### config.mk
export PLATFORM = asap7
export DESIGN_NAME = mem_wb_skid_reg
export DESIGN_NICKNAME = d
export VERILOG_FILES = /design/src/rtl/pipe_pkg.sv /design/src/rtl/pipe_slot.sv /design/src/rtl/mem_wb_skid_reg.sv
export SDC_FILE = /design/constraint.sdc
export NUM_CORES = 1
export LEC_CHECK = 0
export BUFFER_PORTS_ARGS = -buffer_cell BUFx2_ASAP7_75t_R
export CAP_MARGIN = 20
export CORE_MARGIN = 1.2
export CORE_UTILIZATION = 58
export CORNER = TC
export DETAILED_ROUTE_END_ITERATION = 8
export PLACE_DENSITY = 0.9
export RECOVER_POWER = 100
export SLEW_MARGIN = 20
export SYNTH_ARGS = -nofsm -noshare
export SYNTH_HDL_FRONTEND = slang
export SYNTH_SLANG_ARGS = --single-unit
### constraint.sdc
# times in ps, capacitances in fF
create_clock -name clk_i -period 300 [get_ports clk_i]
set_input_delay 45 -clock clk_i [delete_from_list [all_inputs] [get_ports clk_i]]
set_output_delay 45 -clock clk_i [all_outputs]
set_load 2 [all_outputs]
### src/rtl/pipe_pkg.sv
// Shared MEM/WB pipeline types: default widths, the WB no-write encoding,
// the payload layout and the skid-register state encoding.
package pipe_pkg;

  localparam int DATA_WIDTH     = 32;
  localparam int REG_ADDR_WIDTH = 5;
  localparam int WB_CTRL_WIDTH  = 2;

  localparam logic [WB_CTRL_WIDTH-1:0] WB_CTRL_NOP = '0;

  typedef struct packed {
    logic [WB_CTRL_WIDTH-1:0]  ctrl;
    logic [DATA_WIDTH-1:0]     read_data;
    logic [DATA_WIDTH-1:0]     result;
    logic [REG_ADDR_WIDTH-1:0] rd;
  } wb_payload_t;

  // Encoded as {skid_valid, main_valid}; ST_ILLEGAL is never reached.
  typedef enum logic [1:0] {
    ST_EMPTY   = 2'b00,
    ST_ONE     = 2'b01,
    ST_ILLEGAL = 2'b10,
    ST_FULL    = 2'b11
  } skid_state_e;

endpackage

### src/rtl/pipe_slot.sv
// One pipeline storage slot: payload register plus valid bit, with load
// enable and synchronous clear (clear wins). Capture edge chosen by NEG_EDGE.
module pipe_slot #(
  parameter int W        = 1,
  parameter bit NEG_EDGE = 1'b1
) (
  input  logic         clk_i,
  input  logic         rst_ni,
  input  logic         clr_i,
  input  logic         load_i,
  input  logic [W-1:0] d_i,
  output logic         valid_o,
  output logic [W-1:0] q_o
);

  logic         r_valid;
  logic [W-1:0] r_data;

  // Clearing only drops the valid bit; payload keeps its last value.
  generate
    if (NEG_EDGE) begin : g_neg
      always_ff @(negedge clk_i or negedge rst_ni) begin
        if (!rst_ni) begin
          r_valid <= 1'b0;
          r_data  <= '0;
        end else if (clr_i) begin
          r_valid <= 1'b0;
        end else if (load_i) begin
          r_valid <= 1'b1;
          r_data  <= d_i;
        end
      end
    end else begin : g_pos
      always_ff @(posedge clk_i or negedge rst_ni) begin
        if (!rst_ni) begin
          r_valid <= 1'b0;
          r_data  <= '0;
        end else if (clr_i) begin
          r_valid <= 1'b0;
        end else if (load_i) begin
          r_valid <= 1'b1;
          r_data  <= d_i;
        end
      end
    end
  endgenerate

  assign valid_o = r_valid;
  assign q_o     = r_data;

endmodule

### src/rtl/mem_wb_skid_reg.sv
// MEM/WB boundary register with a one-entry skid slot. Handshake: a transfer
// happens on a capture edge where valid & ready; ready never depends on valid.
module mem_wb_skid_reg
  import pipe_pkg::*;
#(
  parameter int DATA_W   = DATA_WIDTH,
  parameter int RADDR_W  = REG_ADDR_WIDTH,
  parameter int CTRL_W   = WB_CTRL_WIDTH,
  parameter bit NEG_EDGE = 1'b1
) (
  input  logic               clk_i,
  input  logic               rst_ni,
  input  logic               flush_i,
  input  logic               in_valid_i,
  output logic               in_ready_o,
  input  logic [CTRL_W-1:0]  wb_ctrl_d,
  input  logic [DATA_W-1:0]  read_data_d,
  input  logic [DATA_W-1:0]  result_d,
  input  logic [RADDR_W-1:0] rd_d,
  output logic               out_valid_o,
  input  logic               out_ready_i,
  output logic [CTRL_W-1:0]  wb_ctrl_q,
  output logic [DATA_W-1:0]  read_data_q,
  output logic [DATA_W-1:0]  result_q,
  output logic [RADDR_W-1:0] rd_q
);

  typedef struct packed {
    logic [CTRL_W-1:0]  ctrl;
    logic [DATA_W-1:0]  read_data;
    logic [DATA_W-1:0]  result;
    logic [RADDR_W-1:0] rd;
  } pay_t;

  localparam int PAY_W = $bits(pay_t);

  pay_t        w_in_pay;
  pay_t        w_main_pay;
  pay_t        w_skid_pay;
  pay_t        w_main_d;
  logic        w_main_valid;
  logic        w_skid_valid;
  logic        w_main_load;
  logic        w_main_clr;
  logic        w_skid_load;
  logic        w_skid_clr;
  logic        w_fire_in;
  logic        w_fire_out;
  skid_state_e w_state;

  assign w_in_pay   = {wb_ctrl_d, read_data_d, result_d, rd_d};
  assign w_fire_in  = in_valid_i & in_ready_o;
  assign w_fire_out = out_valid_o & out_ready_i;
  assign w_state    = skid_state_e'({w_skid_valid, w_main_valid});

  always_comb begin
    w_main_load = 1'b0;
    w_main_clr  = 1'b0;
    w_skid_load = 1'b0;
    w_skid_clr  = 1'b0;
    w_main_d    = w_in_pay;
    case (w_state)
      ST_EMPTY: w_main_load = w_fire_in;
      ST_ONE: begin
        if (w_fire_in && w_fire_out) begin
          w_main_load = 1'b1;
        end else if (w_fire_in) begin
          w_skid_load = 1'b1;
        end else if (w_fire_out) begin
          w_main_clr = 1'b1;
        end
      end
      ST_FULL: begin
        // Skid entry is the younger one; it moves up as main drains.
        if (w_fire_out) begin
          w_main_load = 1'b1;
          w_main_d    = w_skid_pay;
          w_skid_clr  = 1'b1;
        end
      end
      default: begin
        w_main_clr = 1'b1;
        w_skid_clr = 1'b1;
      end
    endcase
    if (flush_i) begin
      w_main_load = 1'b0;
      w_skid_load = 1'b0;
      w_main_clr  = 1'b1;
      w_skid_clr  = 1'b1;
    end
  end

  pipe_slot #(.W(PAY_W), .NEG_EDGE(NEG_EDGE)) u_main (
    .clk_i   (clk_i),
    .rst_ni  (rst_ni),
    .clr_i   (w_main_clr),
    .load_i  (w_main_load),
    .d_i     (w_main_d),
    .valid_o (w_main_valid),
    .q_o     (w_main_pay)
  );

  pipe_slot #(.W(PAY_W), .NEG_EDGE(NEG_EDGE)) u_skid (
    .clk_i   (clk_i),
    .rst_ni  (rst_ni),
    .clr_i   (w_skid_clr),
    .load_i  (w_skid_load),
    .d_i     (w_in_pay),
    .valid_o (w_skid_valid),
    .q_o     (w_skid_pay)
  );

  assign in_ready_o  = ~w_skid_valid;
  assign out_valid_o = w_main_valid;
  // Bubbles must never write the register file.
  assign wb_ctrl_q   = w_main_valid ? w_main_pay.ctrl : CTRL_W'(WB_CTRL_NOP);
  assign read_data_q = w_main_pay.read_data;
  assign result_q    = w_main_pay.result;
  assign rd_q        = w_main_pay.rd;

endmodule

# Yosys cells after proc, flatten, opt, wreduce, memory -nomap -nowiden
# Index checks and enable logic that the tools add are counted.
# word_totals
inputBits	76
mem_bits_ro	0
output_inout_bits	73
wordCells	40
reg_bits	144
mem_count	0
ramBits	0
latchBits	0
# classes
div	0
mul	0
n_reduce_logical	8
n_addsub	0
mux	21
n_eq_ne	2
bitwise_logic	5
shift	0
order_cmp	0
# op_table
cell	count
71-bit two-way mux	2
1-bit two-way mux	15
1-bit case mux with 2 select lines	2
2-bit AND reduction	2
2-bit nonzero test	2
2-bit OR reduction	2
1-bit NOT	3
1-bit case mux with 3 select lines	1
1-bit AND	2
2-bit by 1-bit == test with 1-bit output, second input constant	1
2-bit == test, second input constant	1
2-bit zero test	1
2-bit two-way mux	1
1-bit logical AND	1

# Logic depth before layout (Yosys ltp)
# Gate-level depths: netlist (run 1).
# depth
depth_word	8
depth_mapped	7
depth_no_buf	4

# By module
# From an unflattened synthesis (run 1), not the netlist that was laid out.
# hier_totals
hier_cells	800
hier_area_um2	108.708
# by_module_without_submodules
mod	area_each_um2	seq_area_each_um2	n_inst	cells_each
pipe_slot	46.598	27.294	2	314
mem_wb_skid_reg	15.513	0.000	1	172

==> impl_metrics.env, run 1 <==
export IMPL_hpwl_um=1690
export IMPL_power_density_mw_per_mm2=15000
export IMPL_hp_class="reg2reg"
export IMPL_core_sq_um=199
export IMPL_yosysTopAreaCellShare_pct=46.4
export IMPL_dieWidth_um=16.6
export IMPL_status="finished with violations"
export IMPL_die_area_sq_um=277
export IMPL_cp_arrival_ps=364
export IMPL_grt_pass1_wl_um=4440
export IMPL_r2r_end="u_main.q_o[23]$_DFFE_NN0P_"
export IMPL_start_util_pct=59.2
export IMPL_worstMarginPinSlew_ps=209
export IMPL_drive_gt1_share_pct=38.3
export IMPL_syn_area_per_cell_sq_um=0.135
export IMPL_grt_start_max_net_pins=65
export IMPL_endpoint_kind="output pin"
export IMPL_cts_buffers_inserted=17
export IMPL_fill_cells=862
export IMPL_wl_um=2810
export IMPL_grt_usage_pct=12.2
export IMPL_dr_pass1_iters=4
export IMPL_ys_async_sr_fraction_pct=100
export IMPL_finish_utilization_pct=75.6
export IMPL_slowest_delay_ps=58
export IMPL_synthDistinctLibCells=17
export IMPL_ys_ff_latch=144
export IMPL_drc=0
export IMPL_grt_overflow_total=0
export IMPL_ff_latch_area_sq_um=54.6
export IMPL_violations="setup timing"
export IMPL_crit_end="wb_ctrl_q[1]"
export IMPL_cts_tree="built"
export IMPL_antenna_cells=0
export IMPL_crit_buf_inv=2
export IMPL_clock_sinks=144
export IMPL_ys_seq_area_share_pct=46.4
export IMPL_via_per_inst=6.76
export IMPL_multi_input_area_sq_um=45.0
export IMPL_critPathKind="reg2out"
export IMPL_drt_initial_drc_count=194
export IMPL_clkLatencyLatePin_ps=94
export IMPL_r2r_setup_slack_ps=-30
export IMPL_netlist_top_cells_count="OA21x2, INVx1, DFFASRHQNx1"
export IMPL_worstSetupStartpointType="flip-flop"
export IMPL_synth_top_cell_by_area="DFFASRHQNx1"
export IMPL_cp_slowest_cell="DFFASRHQNx1"
export IMPL_syn_instance_count=869
export IMPL_r2r_cells=5
export IMPL_whs_path_depth=2
export IMPL_yosysWarnings=1
export IMPL_vdd_drop_max_mv=5.00
export IMPL_gp_congestion=0.547
export IMPL_worstReg2RegStart="u_skid.valid_o$_DFFE_NN0P_"
export IMPL_layout_setup_ws_ps=-109
export IMPL_fin_nets=1346
export IMPL_fin_skew_ps=6.33
export IMPL_required_ps=255
export IMPL_crit_top_cell="BUFx6f"
export IMPL_synth_most_common_cell="OA21x2"
export IMPL_syn_to_final_growth_pct=27.6
export IMPL_rsz0062_at_grt="true"
export IMPL_worstPathMaxFanout=6
export IMPL_post_drt_wl_per_cell_um=2.02
export IMPL_fin_setup_tns_ps=-7533
export IMPL_critPathTopFamily="flip-flops"
export IMPL_ant_nets=0
export IMPL_synthFlopType="DFFASRHQNx1"
export IMPL_htreeDepth=4
export IMPL_cts_root_buf="BUFx4"
export IMPL_ios=149
export IMPL_first_global_vias=9310
export IMPL_cts_buffer_depth=2
export IMPL_cp_startpoint="u_main.valid_o$_DFFE_NN0P_"
export IMPL_synth_area_leaders="DFFASRHQNx1, OA21x2, BUFx2"
export IMPL_slew_headroom_pct=34.7
export IMPL_cp_num_cells=3
export IMPL_report_final_slew_viol_count=0
export IMPL_hold_viol=0
export IMPL_die_h_um=16.6
export IMPL_cp_cell_sequence="BUFx6f > NOR2x2 > BUFx6f"
export IMPL_rows=52
export IMPL_cts_clk_slew_worst_paths_ps=10
export IMPL_setup_viol=197
export IMPL_vias=9377
export IMPL_power_leakage_nw=115
export IMPL_syn_area_sq_um=118
export IMPL_cap_violations=0
export IMPL_io_buffers=148
state kept, by name, indices dropped and copies added (netlist names):
| register | cells |
|---|---|
| u_skid.q_o | 71 |
| u_skid.valid_o | 1 |
| u_main.valid_o | 1 |
| u_main.q_o | 71 |
cells by family after synthesis:
logic type / synth area share, %
and+or+nand+nor: 12.1
other: 0.0372
DFF: 46.4
AOI/OAI and AO/OA: 25.8
buffers and inverters: 15.6
tightest hold or removal path: stages, from the launching register on:
cell         delay (ps)
DFFASRHQNx1          54
OA21x2               21
AOI21x1               7
stage by stage:
step / cells / instance area [sq um] / hold WS (ps) / power, mW / setup slack [ps]
2_1_floorplan: 1012 / 125 / 68.1 / 1.26 / -56.3
3_3_place_gp: 1169 / 132 / 69.4 / 1.33 / -85.4
3_5_place_dp: 1169 / 132 / 70.0 / 1.33 / -88.8
4_1_cts: 1373 / 150 / 69.9 / 2.23 / -110
5_1_grt: 1387 / 150 / 71.0 / 2.33 / -116
6_report: 1387 / 150 / 69.9 / 2.25 / -109
placed cells by master (no fill, tap or decap):
cell          count
BUFx12            1
INVx2             2
AOI21x1          72
OR4x2             1
BUFx4f            1
NAND2x2           2
INVx1           287
BUFx6f           22
DFFASRHQNx1     144
NOR2x2            4
BUFx24            5
CKINVDCx5p33      1
INVx3             2
BUFx12f           2
AO21x1            2
NAND2x1          70
TIEHIx1         144
BUFx3           126
BUFx4             4
OA21x2          213
OR4x1            71
INVx5             2
BUFx2            81
OR3x1             1
AO21x2            1
BUFx10           21
AND3x1            1
how the worst min path moves through the flow:
| stage | from | endpoint | slack, ps |
|---|---|---|---|
| floorplan | u_skid.q_o[0]$_DFFE_NN0P_ | u_skid.q_o[0]$_DFFE_NN0P_ | 68 |
| global placement | u_skid.q_o[45]$_DFFE_NN0P_ | u_skid.q_o[45]$_DFFE_NN0P_ | 69 |
| detailed placement | u_skid.q_o[70]$_DFFE_NN0P_ | u_skid.q_o[70]$_DFFE_NN0P_ | 70 |
| CTS | u_skid.q_o[70]$_DFFE_NN0P_ | u_skid.q_o[70]$_DFFE_NN0P_ | 70 |
| global route | u_main.q_o[29]$_DFFE_NN0P_ | u_main.q_o[29]$_DFFE_NN0P_ | 71 |
| finish | u_main.q_o[34]$_DFFE_NN0P_ | u_main.q_o[34]$_DFFE_NN0P_ | 70 |
report_power, final:
group,total [mW],internal (mW),switching (mW)
sequential,0.764,0.681,0.0832
combinational,0.515,0.285,0.230
clock,0.967,0.557,0.410
what timing repair did:
action,in CTS,in global routing
setup buffers,23,14
gates cloned,7,0
pin swaps,1,1
gates resized for setup,90,0
endpoints found under the hold margin,0,0
setup endpoints to repair,96,143
hold buffers,0,0
routing by layer:
layer / GRT usage, % / routed length, um / vias up
M1: - / - / 3423
M2: 24.8 / 833 / 4879
M3: 25.2 / 1440 / 921
M4: 4.36 / 392 / 154
M5: 5.32 / 134 / 0
M6: 0 / 0 / 0
M7: 0 / 0 / -
final cells by class:
type | instances | share of cell area, %
multi-input combinational | 438 | 29.9
timing repair buffer | 236 | 14.2
inverter | 145 | 4.28
tap | 104 | 2.02
clock inverter | 149 | 4.60
tie | 144 | 4.20
sequential | 144 | 36.4
clock buffer | 27 | 4.38
Power figures use the tool's default switching activity.
==> run 2: changes to the inputs <==
Settings changed: CAP_MARGIN 20 to default, PLACE_DENSITY 0.9 to 0.87, SETUP_SLACK_MARGIN from default to 50.0.
==> run 2 against run 1 <==
Effect of this change:
- the run still ends with setup timing unresolved
- largest cell class unchanged
- power decreased by 0.99%
- core utilization increased by 5.8 points
- cell count increased by 4.0%
- critical path depth unchanged
- first-iteration DRC count increased by 7.2%
==> impl_metrics.env, run 2 (synthesized netlist as in run 1, its figures left out) <==
export IMPL_status="finished with violations"
export IMPL_violations="setup timing"
export IMPL_io_buffers=148
export IMPL_cts_tree="built"
export IMPL_rows=52
export IMPL_crit_buf_inv=2
export IMPL_final_area_sq_um=162
export IMPL_grt_start_max_net_pins=77
export IMPL_crit_top_cell="BUFx6f"
export IMPL_placed_area_sq_um=132
export IMPL_fin_total_pwr_mw=2.22
export IMPL_syn_to_final_growth_pct=37.4
export IMPL_rsz0062_at_grt="true"
export IMPL_critPathTopFamily="flip-flops"
export IMPL_required_ps=255
export IMPL_htreeDepth=4
export IMPL_multi_input_area_sq_um=47.7
export IMPL_clkLatencyLatePin_ps=98
export IMPL_ant_nets=0
export IMPL_whs_path_depth=2
export IMPL_hp_class="reg2reg"
export IMPL_r2r_setup_slack_ps=-35
export IMPL_wl_um=3120
export IMPL_fill_cells=773
export IMPL_post_drt_wl_per_cell_um=2.16
export IMPL_slowest_delay_ps=66
export IMPL_final_common_cell="INVx1"
export IMPL_drive_gt1_share_pct=43.8
export IMPL_worstReg2RegStart="u_main.valid_o$_DFFE_NN0P_"
export IMPL_vias=9915
export IMPL_cts_root_buf="BUFx4"
export IMPL_cp_cell_sequence="BUFx6f > NOR2x2 > BUFx6f"
export IMPL_power_density_mw_per_mm2=13800
export IMPL_r2r_end="u_main.q_o[31]$_DFFE_NN0P_"
export IMPL_power_leakage_nw=139
export IMPL_gp_congestion=0.541
export IMPL_place_ws_ps=-91.3
export IMPL_drt_initial_drc_count=208
export IMPL_fin_nets=1402
export IMPL_layout_setup_ws_ps=-122
export IMPL_min_to="u_main.q_o[27]$_DFFE_NN0P_"
export IMPL_cts_buffer_depth=2
export IMPL_first_global_vias=9278
export IMPL_fin_setup_tns_ps=-10211
export IMPL_die_area_sq_um=277
export IMPL_hold_viol=0
export IMPL_setup_viol=215
export IMPL_r2r_cells=12
export IMPL_cp_arrival_ps=377
export IMPL_antenna_cells=0
export IMPL_worstPathMaxFanout=5
export IMPL_critPathKind="reg2out"
export IMPL_worstSetupStartpointType="flip-flop"
export IMPL_cap_violations=0
export IMPL_dr_pass1_iters=4
export IMPL_start_util_pct=59.2
export IMPL_die_h_um=16.6
export IMPL_grt_overflow_total=0
export IMPL_ios=149
export IMPL_grt_usage_pct=12.2
export IMPL_min_delay_start="u_main.q_o[27]$_DFFE_NN0P_"
export IMPL_cp_num_cells=3
export IMPL_dieWidth_um=16.6
export IMPL_cts_clk_slew_worst_paths_ps=11
export IMPL_core_sq_um=199
export IMPL_drc=0
export IMPL_clock_sinks=144
export IMPL_cts_buffers_inserted=17
export IMPL_vdd_drop_max_mv=5.74
export IMPL_worstMarginPinSlew_ps=201
export IMPL_report_final_slew_viol_count=0
export IMPL_via_per_inst=6.87
export IMPL_cp_slowest_cell="DFFASRHQNx1"
export IMPL_endpoint_kind="output pin"
export IMPL_grt_pass1_wl_um=4410
export IMPL_final_cell_mix="INVx1, OA21x2, DFFASRHQNx1, TIEHIx1, BUFx3"
export IMPL_fin_skew_ps=7.68
export IMPL_slew_headroom_pct=37.1
export IMPL_hpwl_um=1720
export IMPL_ff_latch_area_sq_um=54.6
==> run 2: changes by cell type in the layout (fill, tap and decap cells not counted), sizes merged <==
cell     previous run  this run
INV               293       297
BUF               263       314
CKINVDC             1         0
NOR2                4         5
AO21                3         4
==> run 2: through the flow <==
stage / utilization [%] / instances / hold WS [ps]
floorplan: - / 1012 / 68.1
global placement: 66.6 / 1173 / 69.7
detailed placement: 66.6 / 1173 / 69.9
CTS: 76.4 / 1396 / 70.0
global route: 81.4 / 1443 / 71.8
finish: 81.4 / 1443 / 70.5
==> run 2: layout make-up <==
| type | instances | share of cell area [%] |
|---|---|---|
| Inverter | 145 | 4.00 |
| Tie cell | 144 | 3.90 |
| Clock inverter | 152 | 4.17 |
| Multi-Input combinational cell | 440 | 29.5 |
| Tap cell | 104 | 1.88 |
| Timing Repair Buffer | 290 | 19.5 |
| Clock buffer | 24 | 3.26 |
| Sequential cell | 144 | 33.8 |
==> run 2: power breakdown <==
group,total [mW],internal (mW),switching (mW)
Combinational,0.582,0.334,0.247
Clock,0.863,0.458,0.405
Sequential,0.780,0.681,0.0990
==> run 2: metal layers <==
layer | wire length (um) | track usage (%) | up-vias
M6 | 0 | 0 | 0
M5 | 122 | 4.51 | 0
M3 | 1650 | 24.0 | 1044
M7 | 0 | 0 | -
M2 | 886 | 26.3 | 5170
M1 | - | - | 3538
M4 | 469 | 5.17 | 163
==> run 2: worst register-to-register path, stage by stage (launching register included) <==
cell and delay, ps:
DFFASRHQNx1 64, BUFx6f 27, BUFx3 21, BUFx6f 17
BUFx12f 17, BUFx3 19, AO21x2 30, BUFx3 23
BUFx6f 16, NOR2x2 17, BUFx3 26, BUFx6f 20
AOI21x1 14
==> run 2: how the worst max path moves through the flow <==
| stage | start | endpoint | slack, ps |
|---|---|---|---|
| floorplan | in_valid_i | u_skid.q_o[0]$_DFFE_NN0P_ | -56 |
| global placement | in_valid_i | u_main.q_o[66]$_DFFE_NN0P_ | -86 |
| global route | u_main.valid_o$_DFFE_NN0P_ | wb_ctrl_q[0] | -129 |
| finish | u_main.valid_o$_DFFE_NN0P_ | wb_ctrl_q[0] | -122 |
| CTS | u_main.valid_o$_DFFE_NN0P_ | wb_ctrl_q[0] | -119 |
| detailed placement | in_valid_i | u_main.q_o[63]$_DFFE_NN0P_ | -91 |
==> run 2: what timing repair did <==
item                       in CTS  in global routing
gates resized for setup       108                106
hold buffers                    0                  0
pin swaps                       3                  7
setup endpoints to repair     216                216
setup buffers                  39                 32
hold endpoints to repair        0                  0
cloned                          9                 15
==> run 3: changes to the inputs <==
Settings changed: ABC_AREA from default to 1, PLACE_DENSITY 0.87 to 0.86.
==> run 3 against run 2 <==
Effect of this change:
- synthesized cell count up 17%
- the run still ends with setup timing unresolved
- final area up 15%
- non-clock buffer count up 81
- routed wire length up 49%
- highest routed layer is now M7
- largest power group unchanged
==> impl_metrics.env, run 3 <==
export IMPL_status="finished with violations"
export IMPL_violations="setup timing"
export IMPL_required_ps=255
export IMPL_power_leakage_nw=157
export IMPL_endpoint_kind="output pin"
export IMPL_final_cell_mix="INVx1, AOI21x1, BUFx3, DFFASRHQNx1, TIEHIx1"
export IMPL_netlist_top_cells_count="AOI21x1, INVx1, DFFASRHQNx1"
export IMPL_cp_cell_sequence="INVx1 > BUFx3"
export IMPL_core_sq_um=217
export IMPL_grt_start_max_net_pins=58
export IMPL_cts_clk_slew_worst_paths_ps=14
export IMPL_cp_slowest_cell="DFFASRHQNx1"
export IMPL_post_drt_wl_per_cell_um=2.79
export IMPL_die_area_sq_um=302
export IMPL_cts_buffers_inserted=17
export IMPL_finish_utilization_pct=85.7
export IMPL_fill_cells=655
export IMPL_hp_class="reg2reg"
export IMPL_cts_root_buf="BUFx4"
export IMPL_critPathKind="reg2out"
export IMPL_cap_violations=0
export IMPL_syn_area_per_cell_sq_um=0.128
export IMPL_ys_async_sr_fraction_pct=100
export IMPL_grt_overflow_total=0
export IMPL_synthFlopType="DFFASRHQNx1"
export IMPL_hpwl_um=1950
export IMPL_fin_skew_ps=8.96
export IMPL_hold_viol=0
export IMPL_vdd_drop_max_mv=5.73
export IMPL_worstMarginPinSlew_ps=144
export IMPL_cp_arrival_ps=370
export IMPL_drt_initial_drc_count=305
export IMPL_grt_pass1_wl_um=5780
export IMPL_cts_tree="built"
export IMPL_ios=149
export IMPL_ys_ff_latch=144
export IMPL_fin_nets=1631
export IMPL_start_util_pct=59.8
export IMPL_via_per_inst=7.61
export IMPL_synth_most_common_cell="AOI21x1"
export IMPL_critPathTopFamily="flip-flops"
export IMPL_ctsHoldBuffers=0
export IMPL_yosysWarnings=1
export IMPL_report_final_slew_viol_count=0
export IMPL_whs_ps=69.8
export IMPL_power_density_mw_per_mm2=14100
export IMPL_syn_to_final_growth_pct=43.4
export IMPL_rows=54
export IMPL_io_buffers=148
export IMPL_crit_buf_inv=2
export IMPL_layout_setup_ws_ps=-115
export IMPL_slowest_delay_ps=79
export IMPL_yosysTopAreaCellShare_pct=42.0
export IMPL_synth_top_cell_by_area="DFFASRHQNx1"
export IMPL_ff_latch_area_sq_um=54.6
export IMPL_setup_viol=73
export IMPL_first_global_vias=11200
export IMPL_ys_seq_area_share_pct=42.0
export IMPL_clock_sinks=144
export IMPL_gp_congestion=0.559
export IMPL_fin_setup_tns_ps=-6549
export IMPL_ant_nets=0
export IMPL_slew_headroom_pct=54.9
export IMPL_syn_area_sq_um=130
export IMPL_grt_usage_pct=15.2
export IMPL_final_common_cell="INVx1"
export IMPL_clkLatencyLatePin_ps=99
export IMPL_multi_input_area_sq_um=54.4
export IMPL_dieWidth_um=17.4
export IMPL_vias=12700
export IMPL_worstSetupStartpointType="flip-flop"
export IMPL_synthDistinctLibCells=18
export IMPL_die_h_um=17.4
export IMPL_antenna_cells=0
export IMPL_worstPathMaxFanout=4
export IMPL_drive_gt1_share_pct=28.5
export IMPL_wl_um=4670
export IMPL_fin_total_pwr_mw=2.63
export IMPL_htreeDepth=4
export IMPL_drc=0
export IMPL_syn_instance_count=1018
export IMPL_synth_area_leaders="DFFASRHQNx1, AOI21x1, INVx1"
export IMPL_rsz0062_at_grt="true"
export IMPL_cts_buffer_depth=2
export IMPL_dr_pass1_iters=4
==> run 3: area by class of cell <==
cell class              count  share of cell area, %
clock inverters           150                   3.68
clock buffers              24                   3.08
repair buffers            371                   24.3
tie cells                 144                   3.38
flip-flops and latches    144                   29.3
inverters                 217                   5.38
well taps                 108                   1.69
multi-input cells         516                   29.2
==> run 3: kinds of logic after synthesis <==
logic type	after synthesis	share of synthesized area, %
flops	144	42.0
simple gates	154	10.6
other cells	1	0.0337
compound gates	357	30.4
buf+inv	362	16.9
==> run 3: worst register-to-register path, stage by stage (launching register included) <==
cell and delay, ps:
DFFASRHQNx1 79, BUFx3 37, NOR2x2 20, BUFx6f 23
NAND2x2 16, BUFx2 31, BUFx12f 21, OR3x1 32
NAND2x1 15
==> run 3: power by group <==
part | total, mW | internal, mW | switching, mW
clock network | 0.961 | 0.501 | 0.460
registers | 0.798 | 0.709 | 0.0880
logic | 0.871 | 0.421 | 0.450
total | 2.63 | 1.63 | 0.998
==> run 3: path summary, 6_finish.rpt <==
check                                            from                          to  slack, ps  cells after the start
max                        u_main.valid_o$_DFFE_NN0P_                 out_valid_o       -115                      2
min                        u_skid.q_o[44]$_DFFE_NN0P_  u_skid.q_o[44]$_DFFE_NN0P_         70                      2
max reg2reg                u_main.valid_o$_DFFE_NN0P_   u_skid.q_o[2]$_DFFE_NN0P_          1                      8
min reg2reg                u_skid.q_o[44]$_DFFE_NN0P_  u_skid.q_o[44]$_DFFE_NN0P_         70                      2
max in group asynchronous                      rst_ni   u_main.q_o[3]$_DFFE_NN0P_         71                      2
min in group asynchronous                      rst_ni  u_skid.q_o[57]$_DFFE_NN0P_        106                      1
==> run 3: metrics by stage <==
stage                     cells  setup slack [ps]  cell area, sq um
after global routing       1674              -120               186
after floorplan            1161             -57.5               138
after CTS                  1616              -108               179
after detailed placement   1321             -66.9               145
final                      1674              -115               186
after global placement     1321             -61.9               145
==> run 3: repair_timing <==
| item | 4_1_cts | 5_1_grt |
|---|---|---|
| gates cloned | 35 | 7 |
| setup buffers | 87 | 51 |
| pin swaps | 62 | 82 |
| setup endpoints to repair | 216 | 216 |
| resized for setup | 264 | 34 |
==> run 3: metal layers <==
metal / wire length, um / global-route usage (%) / vias up
M5: 307 / 4.97 / 7
M3: 2450 / 34.2 / 1778
M7: 2 / 0 / -
M1: - / - / 4063
M4: 767 / 5.57 / 398
M2: 1140 / 28.9 / 6497
M6: 8 / 0 / 2
